[config.mk]
export PLATFORM = asap7
export DESIGN_NAME = addsub_arbiter
export DESIGN_NICKNAME = d
export VERILOG_FILES = /design/src/rtl/addsub_arbiter.sv
export SDC_FILE = /design/constraint.sdc
export NUM_CORES = 1
export LEC_CHECK = 0
export BUFFER_PORTS_ARGS = -buffer_cell BUFx4_ASAP7_75t_R
export CORE_AREA = 1 1 9.2 9.4
export CORNER = TC
export DETAILED_ROUTE_END_ITERATION = 10
export DIE_AREA = 0 0 10.2 10.4
export GPL_ROUTABILITY_DRIVEN = 0
export HOLD_SLACK_MARGIN = 8.0
export PLACE_DENSITY = 0.77
export SLEW_MARGIN = 25
export SYNTH_ARGS = -nofsm -noshare
export SYNTH_HDL_FRONTEND = slang
export SYNTH_SLANG_ARGS = --single-unit
[constraint.sdc]
# times in ps, capacitances in fF
create_clock -name clk -period 390 [get_ports clk]
set_clock_uncertainty 20 [all_clocks]
set_input_delay 78 -clock clk [delete_from_list [all_inputs] [get_ports clk]]
set_output_delay 78 -clock clk [all_outputs]
set_load 1 [all_outputs]
[src/rtl/addsub_arbiter.sv]
// addsub_arbiter: two requesters share one 8-bit add/subtract datapath.
// Each operation takes three cycles: IDLE (grant and capture), EXEC
// (compute and register the result) and RESP (hold the result until the
// consumer accepts it).
// Optional feature: define ADDSUB_ARB_ROUND_ROBIN_EN for round-robin
// arbitration between the two requesters. When it is undefined, requester 0
// has fixed priority.
module addsub_arbiter (
    input  logic       clk,
    input  logic       rst_n,
    input  logic [1:0] req_valid,
    input  logic [7:0] req0_a,
    input  logic [7:0] req0_b,
    input  logic [7:0] req1_a,
    input  logic [7:0] req1_b,
    input  logic [1:0] req_sub,
    output logic [1:0] req_ready,
    output logic       rsp_valid,
    input  logic       rsp_ready,
    output logic       rsp_id,
    output logic [7:0] rsp_s,
    output logic       rsp_carry,
    output logic       rsp_zero
);

    typedef enum logic [1:0] {IDLE, EXEC, RESP} state_t;

    state_t     state;
    state_t     state_nxt;
    logic       gnt_id;
    logic [1:0] gnt_vec;
    logic       hs;
    logic [7:0] op_a;
    logic [7:0] op_b;
    logic       op_sub;
    logic       op_id;
    logic [7:0] b_eff;
    logic [8:0] sum;

`ifdef ADDSUB_ARB_ROUND_ROBIN_EN
    logic last_gnt;

    // Arbitration: on contention, grant the requester that was not granted last
    always_comb begin
        gnt_id = 1'b0;
        if (req_valid == 2'b11) begin
            gnt_id = ~last_gnt;
        end else if (req_valid[1]) begin
            gnt_id = 1'b1;
        end
    end

    // Last-grant register. It only moves on a real handshake, so a dropped request leaves it unchanged.
    always_ff @(posedge clk or negedge rst_n) begin
        if (!rst_n) begin
            last_gnt <= 1'b1;
        end else if (hs) begin
            last_gnt <= gnt_id;
        end
    end
`else
    // Arbitration: fixed priority. Requester 1 wins only when it is the sole requester.
    always_comb begin
        gnt_id = ~req_valid[0] & req_valid[1];
    end
`endif

    // Next-state logic, grant and handshake decode
    always_comb begin
        state_nxt = state;
        gnt_vec   = '0;
        hs        = 1'b0;
        case (state)
            IDLE: begin
                if (|req_valid) begin
                    gnt_vec   = gnt_id ? 2'b10 : 2'b01;
                    hs        = 1'b1;
                    state_nxt = EXEC;
                end
            end
            EXEC: state_nxt = RESP;
            RESP: if (rsp_ready) state_nxt = IDLE;
            default: state_nxt = IDLE;
        endcase
    end

    // The ready output is gated by rst_n so that it reads 00 for the whole time reset is held
    assign req_ready = gnt_vec & {2{rst_n}};
    assign rsp_valid = (state == RESP);

    // Shared datapath. Subtraction is computed as a + ~b + 1.
    assign b_eff = op_sub ? ~op_b : op_b;
    assign sum   = {1'b0, op_a} + {1'b0, b_eff} + {8'h00, op_sub};

    // State register
    always_ff @(posedge clk or negedge rst_n) begin
        if (!rst_n) begin
            state <= IDLE;
        end else begin
            state <= state_nxt;
        end
    end

    // Operand capture on handshake. This isolates the in-flight operation from later input changes.
    always_ff @(posedge clk or negedge rst_n) begin
        if (!rst_n) begin
            op_a   <= '0;
            op_b   <= '0;
            op_sub <= 1'b0;
            op_id  <= 1'b0;
        end else if (hs) begin
            op_a   <= gnt_id ? req1_a : req0_a;
            op_b   <= gnt_id ? req1_b : req0_b;
            op_sub <= req_sub[gnt_id];
            op_id  <= gnt_id;
        end
    end

    // Result registers. They load in EXEC and otherwise hold their last value.
    always_ff @(posedge clk or negedge rst_n) begin
        if (!rst_n) begin
            rsp_s     <= '0;
            rsp_carry <= 1'b0;
            rsp_zero  <= 1'b0;
            rsp_id    <= 1'b0;
        end else if (state == EXEC) begin
            rsp_s     <= sum[7:0];
            rsp_carry <= sum[8];
            rsp_zero  <= (sum[7:0] == 8'h00);
            rsp_id    <= op_id;
        end
    end

endmodule

==> results of run 1 <==
## worst paths after layout
kind	startpoint	to	slack [ps]
max reg2reg	op_sub	rsp_carry	4
min reg2reg	rsp_carry	rsp_carry	36
max	op_sub	rsp_carry	4
min	rst_n	rsp_s[6]	14
min in group clk	req_valid[0]	op_id	34
max in group asynchronous	rst_n	op_b[4]	307
## routing by layer
metal  global-route usage  vias to the layer above
M4                 0.0322                       23
M6                      0                        0
M3                  0.146                      112
M7                      0                        -
M1                      -                      981
M2                  0.147                     1294
M5                 0.0318                        0
## final cells by class
cell class	instances	area share
well taps	60	0.0417
clock buffers	8	0.0170
flip-flops and latches	31	0.280
multi-input cells	171	0.438
inverters	30	0.0320
tie cells	31	0.0323
repair buffers	66	0.158
## cells in the final DEF, fill, tap and decap left out, types with 12 or more instances in the layout
cell,synthesis,routed
INVx1,29,29
OA21x2,24,24
BUFx4,0,52
DFFASRHQNx1,31,31
AND3x1,24,24
NAND2x1,24,23
BUFx3,2,12
TIEHIx1,1,31
AO21x1,24,24
XNOR2x2,15,15
## cell families (layout without fill, tap and decap cells)
| logic type | count (synthesis) | in the layout | synth area share |
|---|---|---|---|
| xor gates and xnor gates | 21 | 21 | 0.104 |
| adders and majority gates | 2 | 2 | 0.0103 |
| other | 1 | 31 | 0.00134 |
| AOI/OAI and AO/OA | 73 | 73 | 0.238 |
| buffers and inverters | 45 | 104 | 0.0777 |
| and+or+nand+nor | 75 | 75 | 0.209 |
| DFF | 31 | 31 | 0.360 |
## worst reg2reg max path, delay by kind of cell, from the launching register on
kind                     cells  stage delay (ps)
AO/OA/AOI/OAI                4              117
AND/OR/NAND/NOR              3               90
flip-flops                   1               84
adder cells (fa/ha/maj)      2               58
## stage by stage
stage | hold WS (ps) | setup slack [ps] | TNS (ps) | utilization | instance area [um2]
after floorplan | 35.1 | -12.1 | -12.1 | - | 34.2
after global placement | 37.3 | 2.77 | 0 | 0.622 | 41.1
after detailed placement | 37.5 | -1.04 | -1.04 | 0.622 | 41.1
after CTS | 14.5 | 1.32 | 0 | 0.633 | 41.8
after global routing | 12.9 | -4.58 | -6.95 | 0.635 | 41.9
final | 14.1 | 3.77 | 0 | 0.635 | 41.9
## state kept, by name, indices dropped and copies added, names as in the netlist
| register | cells |
|---|---|
| rsp_s | 8 |
| rsp_carry | 1 |
| state | 2 |
| rsp_zero | 1 |
| rsp_id | 1 |
| op_b | 8 |
| op_a | 8 |
| op_sub | 1 |
| op_id | 1 |
## repair_timing
item,in CTS,in global routing
pin swaps,0,0
gates resized for setup,1,2
cloned,0,0
hold endpoints to repair,0,0
setup buffers,0,1
endpoints found under the setup margin,1,2
==> metrics.txt, run 1 <==
Initial Utilization 0.494; via/cell ratio roughly 6; gr usage total 0.0726; # setup viols final 0; clk slew on worst S/H paths 30 ps; Seq/Total Area, Yosys 0.360; Crit. End Element flop; DRT Wirelength 580 um; FMAX 2590 MHz; Slowest cell on crit path DFFASRHQNx1; Clock Latency Late Sink 51 ps; cells on worst reg2reg path 9; Synthesis Warnings 1; CTS Buffer Depth 2; final cell count without fillers 397; clk sinks 31; Req. time, crit path 402 ps; # fillers approximately 360; Final min period 386 ps; CP peak stage delay about 84 ps; outcome finished clean; Critical Path AT 399 ps; type of origin of the critical path flop; Final Hold Vio Count 0; Mapped Avg Cell Area between 0.1 and 0.15 um2; WL M2 208 um; Yosys cell types 33; WL/cell about 1.5 um; total core area 66.0 um2; Reg area approximately 12 um2; DRC 0; post-route ant nets 0; most common flop cell mapped by yosys DFFASRHQNx1; crit-path max FO 4; Synth Register Bits 31; cts bufs inserted 5; CP bufs+invs 0; # IOs 53; Inst Count DP about 390; Max Used Layer M5; htree depth 2; Post-synth top cells DFFASRHQNx1 (31), INVx1 (29); IO buf count 52; Hold WC Path Type primary input to asynchronous set/reset pin; Die Area 106 um2; share of the synthesized area in the top cell type 0.360; path type of the worst setup path flop to flop; slew margin rel. 0.638; Syn Inst Count 248; drt first-iter violations 40; DP HPWL 472 um; CTS tree done; most common cell in the synthesized netlist DFFASRHQNx1; M3 Wirelength about 290 um; Die X between 10 and 15 um; Area growth syn-to-layout 28.4%; Rows 30; Overflow after GRT 0; fin crit share 0.990; global-route wire length before repair 998 um; Synth area leaders DFFASRHQNx1 (36%), OA21x2 (7.5%), XNOR2x2 (7.4%); Critical Path Stages 9; Final #Nets 376; M4 Wirelength 56 um; vias in the first global route 2324; RSZ-0062 raised after global routing true; largest net degree at the start of global routing 36; Pre-antenna DRT Iters 4; Max Slew Vio Count 0; Critical Path, Cell by Cell NAND2x2, OA21x2, FAx1, OR2x2, MAJx2, OA211x2, OR4x1, OA211x2, OAI22x1; delay-heaviest family, CP compound AO/OA/AOI/OAI gates; Cell Area, Synth 32.7 um2; CTS Hold Bufs 0; maxcap violations 0; share of cells above drive strength 1 0.409; Worst Tran Pin Value 116 ps; ys async rst share 1.00; ANT cells 0; Die Ht 10.4 um; area leader, netlist DFFASRHQNx1; Most Frequent Cell on Critical Path OA211x2; routed via count 2410; multi-input combinational cell area 18.4 um2; Root Buffer BUFx2
Power of run 1 is left out: the tool's default activity adds up to more than one toggle a clock period on the data nets, which glitch-free logic cannot reach.
==> run 2: changes to the inputs <==
Settings changed: CORE_AREA 1 1 9.2 9.4 to 1 1 6.9 12.8, DIE_AREA 0 0 10.2 10.4 to 0 0 7.9 13.8, PLACE_DENSITY 0.77 to 0.75.
==> run 2 against run 1 <==
Net effect: cell count is 6.0% higher; highest routed layer unchanged; first-iteration DRC count is 53% higher; largest cell class unchanged; routed wire length is 0.86% lower; sequential cell count stayed put.
==> metrics.txt, run 2 (same netlist as run 1, synthesis figures left out) <==
path type of the worst setup path flop to flop; # IOs 53; Rows 43; total core area 67.7 um2; most frequent cells in the layout BUFx4 (57), DFFASRHQNx1 (31), TIEHIx1 (31); DP HPWL 491 um; CTS tree done; Final #Nets 374; Inst Count DP 412; maxcap violations 0; CTS Buffer Depth 2; drt first-iter violations 61; fin crit share 0.987; via/cell ratio 5.48; # setup viols final 0; WL/cell 1.37 um; Final Core Density 0.630; Die X ~7.9 um; DRC 0; IO buf count 52; cts bufs inserted 5; share of cells above drive strength 1 0.406; FMAX 2600 MHz; largest net degree at the start of global routing 36; PnR worst setup slack 5.20 ps; Final Hold Vio Count 0; # fillers 383; final cell count without fillers between 400 and 500; biggest regs op_a x8, op_b x8, rsp_s x8; outcome finished clean; Crit. End Element flop; vias in the first global route 2398; crit-path max FO 4; slew margin rel. 0.638; Initial Utilization 0.482; Overflow after GRT 0; htree depth 2; RSZ-0062 raised after global routing true; # Post-CTS Setup Buffers 0; multi-input combinational cell area 18.4 um2; Reg area 11.8 um2; DRT Wirelength ~580 um; Worst Tran Pin Value 116 ps; Critical Path AT 399 ps; Post-Place Worst Slack -4.69 ps; Pre-antenna DRT Iters 3; Die Area 109 um2; Req. time, crit path between 400 and 500 ps; clk slew on worst S/H paths 20 ps; Setup TNS 0 ps; Root Buffer BUFx4; post-route ant nets 0; clk sinks 31; Die Ht around 14 um; ANT cells 0; Final min period 385 ps; Max Slew Vio Count 0; Clock Latency Late Sink 54 ps; type of origin of the critical path flop; commonest non-fill, non-tap cell in the layout BUFx4; Hold WC Path Type primary input to asynchronous set/reset pin; gr usage total 0.0717; routed via count about 2300; global-route wire length before repair ~1000 um; Area growth syn-to-layout 30.7%
[run 2: cell types whose count changed in the layout (fill, tap and decap cells not counted), sizes merged]
cell / before / now
BUF: 74 / 72
[run 2: final cells by class]
type                       instances  share of cell area
timing repair buffer              64               0.150
multi-input combinational        171               0.431
tap                               86              0.0588
clock buffer                       8              0.0219
tie                               31              0.0318
inverter                          30              0.0314
sequential                        31               0.275
[run 2: routing by layer]
metal  up-vias  GRT usage  wire (um)
M1         975          -          -
M2        1229      0.111        168
M3          74      0.170        334
M4          29     0.0261         38
M5           0     0.0369         33
M6           0          0          0
M7           -          0          0
[run 2: final timing paths]
kind	from	endpoint	slack [ps]	cells after the start
worst max-delay path	op_sub	rsp_carry	5	8
worst min register to register	rsp_carry	rsp_carry	37	1
worst max register to register	op_sub	rsp_carry	5	8
max in group asynchronous	rst_n	op_id	266	3
worst min-delay path	rst_n	rsp_s[2]	21	2
min in group clk	rsp_ready	state[1]	33	3
[run 2: what timing repair did]
item / CTS / global route
endpoints found under the hold margin: 15 / 0
gates resized for setup: 1 / 2
cloned: 0 / 0
endpoints found under the setup margin: 1 / 2
hold buffers: 1 / 0
pin swaps: 0 / 2
[run 2: through the flow]
step | cell area (um2) | hold WS, ps
after floorplan | 34.2 | 35.1
after global placement | 41.6 | 37.3
after detailed placement | 41.6 | 38.0
after CTS | 42.6 | 20.3
after global routing | 42.7 | 19.4
final | 42.7 | 20.5
[run 2: critical path: stages, from the launching register on]
cell         delay [ps]
DFFASRHQNx1          82
XOR2x2               48
FAx1                 27
OR2x2                31
MAJx2                32
OA211x2              38
OR4x1                35
OA211x2              37
OAI22x1              14
Power of run 2 is left out for the same reason.
==> run 3: changes to the inputs <==
Settings changed: CAP_MARGIN set to 20.
Clock period 390 ps to 320 ps, I/O delays scaled along.
==> run 3 against run 2 <==
Net effect: the flow now finishes with violations (negative setup slack); fmax rose by 2.9%; utilization rose by 4.6 points; global-route usage rose by 0.52 points; sequential share of layout area fell by 1.9 points; design area rose by 7.3%; non-clock buffer count rose by 32; critical endpoint is now rsp_zero.
==> metrics.txt, run 3 (same netlist as run 1, synthesis figures left out) <==
PnR worst setup slack -54.0 ps; Critical Path AT around 390 ps; post-route ant nets 0; Final #Nets 406; design area 45.8 um2; Initial Utilization 0.482; commonest non-fill, non-tap cell in the layout BUFx4; crit-path max FO 3; clk sinks 31; largest net degree at the start of global routing 36; area of placed instances around 44 um2; vias in the first global route 2478; Max Slew Vio Count 0; WL/cell 1.39 um; Die Area 109 um2; Die X roughly 8 um; Pre-antenna DRT Iters 2; WL M2 between 150 and 200 um; Setup TNS -254 ps; via/cell ratio 5.58; biggest regs op_a x8, op_b x8, rsp_s x8; # setup viols final 8; final cell count without fillers 453; M3 Wirelength 376 um; Area growth syn-to-layout 40.2%; CTS Buffer Depth 2; cts bufs inserted 5; clk slew on worst S/H paths 19 ps; type of origin of the critical path flop; total core area slightly below 70 um2; Final Hold Vio Count 0; Final min period approximately 370 ps; Hold WC Path Type primary input to flop; Rows 43; most frequent cells in the layout BUFx4 (57), BUFx3 (36), DFFASRHQNx1 (31), TIEHIx1 (31), INVx1 (28); drt first-iter violations 35; flop2flop setup slack -54 ps; slew margin rel. 0.638; Die Ht roughly 14 um; CTS tree done; Inst Count DP 434; Root Buffer BUFx4; failing checks negative setup slack; FMAX 2670 MHz; fin crit share 1.17; maxcap violations 0; htree depth 2; Clock Latency Late Sink 54 ps; gr usage total 0.0769; DP HPWL 519 um; multi-input combinational cell area 18.4 um2; Overflow after GRT 0; # fillers 368; routed via count between 2000 and 3000; Crit. End Element flop; DRT Wirelength roughly 630 um; Critical Path, Cell by Cell XOR2x2, FAx1, BUFx3, XNOR2x2, XNOR2x2, AND3x1, AND3x1, OA211x2, AO32x1; M4 Wirelength 39 um; DRC 0; outcome finished with violations; RSZ-0062 raised after global routing true; share of cells above drive strength 1 0.460; CP peak stage delay 79 ps; # IOs 53; Worst Tran Pin Value 116 ps; Reg area 11.8 um2; global-route wire length before repair around 1000 um; IO buf count 52; Slowest cell on crit path DFFASRHQNx1; path type of the worst setup path flop to flop; ANT cells 0; Req. time, crit path between 300 and 400 ps
[run 3: timing repair]
| action | 4_1_cts | 5_1_grt |
|---|---|---|
| endpoints found under the setup margin | 8 | 10 |
| hold buffers | 2 | 0 |
| setup buffers | 4 | 5 |
| hold endpoints to repair | 12 | 0 |
| gates resized for setup | 4 | 3 |
| pin swaps | 9 | 4 |
[run 3: stage by stage]
stage | utilization | setup slack [ps] | hold WS [ps]
finish | 0.676 | -54.0 | 19.3
global route | 0.676 | -64.2 | 17.3
CTS | 0.667 | -59.7 | 18.4
detailed placement | 0.645 | -66.4 | 37.9
global placement | 0.645 | -64.0 | 37.3
floorplan | - | -82.0 | 22.8
[run 3: critical path: cells and delay by family, from the launching register on]
family,cells,cell delay (ps)
AOI/OAI and AO/OA,2,50
DFF,1,79
and+or+nand+nor,2,49
xor gates and xnor gates,3,101
buffers and inverters,1,27
adders and majority gates,1,31
[run 3: path summary, 6_finish.rpt]
path | start | to | cells after the start
min in group asynchronous | rst_n | state[0] | 3
worst min register to register | rsp_s[4] | rsp_s[4] | 1
max in group asynchronous | rst_n | op_b[7] | 3
worst min-delay path | req_valid[0] | op_id | 3
worst max register to register | op_sub | rsp_zero | 9
worst max-delay path | op_sub | rsp_zero | 9
[run 3: area by class of cell]
cell class | instances | area share
clock buffer | 8 | 0.0204
inverter | 30 | 0.0299
timing repair buffer | 96 | 0.207
tap | 86 | 0.0548
tie | 31 | 0.0296
sequential | 31 | 0.257
multi-input combinational | 171 | 0.402
[run 3: routing by layer]
metal  vias up  part of all wire  track usage
M1        1038                 -            -
M2        1364              0.28        0.118
M3          92              0.60        0.185
M4          32             0.062       0.0272
M5           0             0.054       0.0381
M6           0                 0            0
M7           -                 0            0
Power of run 3 is left out for the same reason.
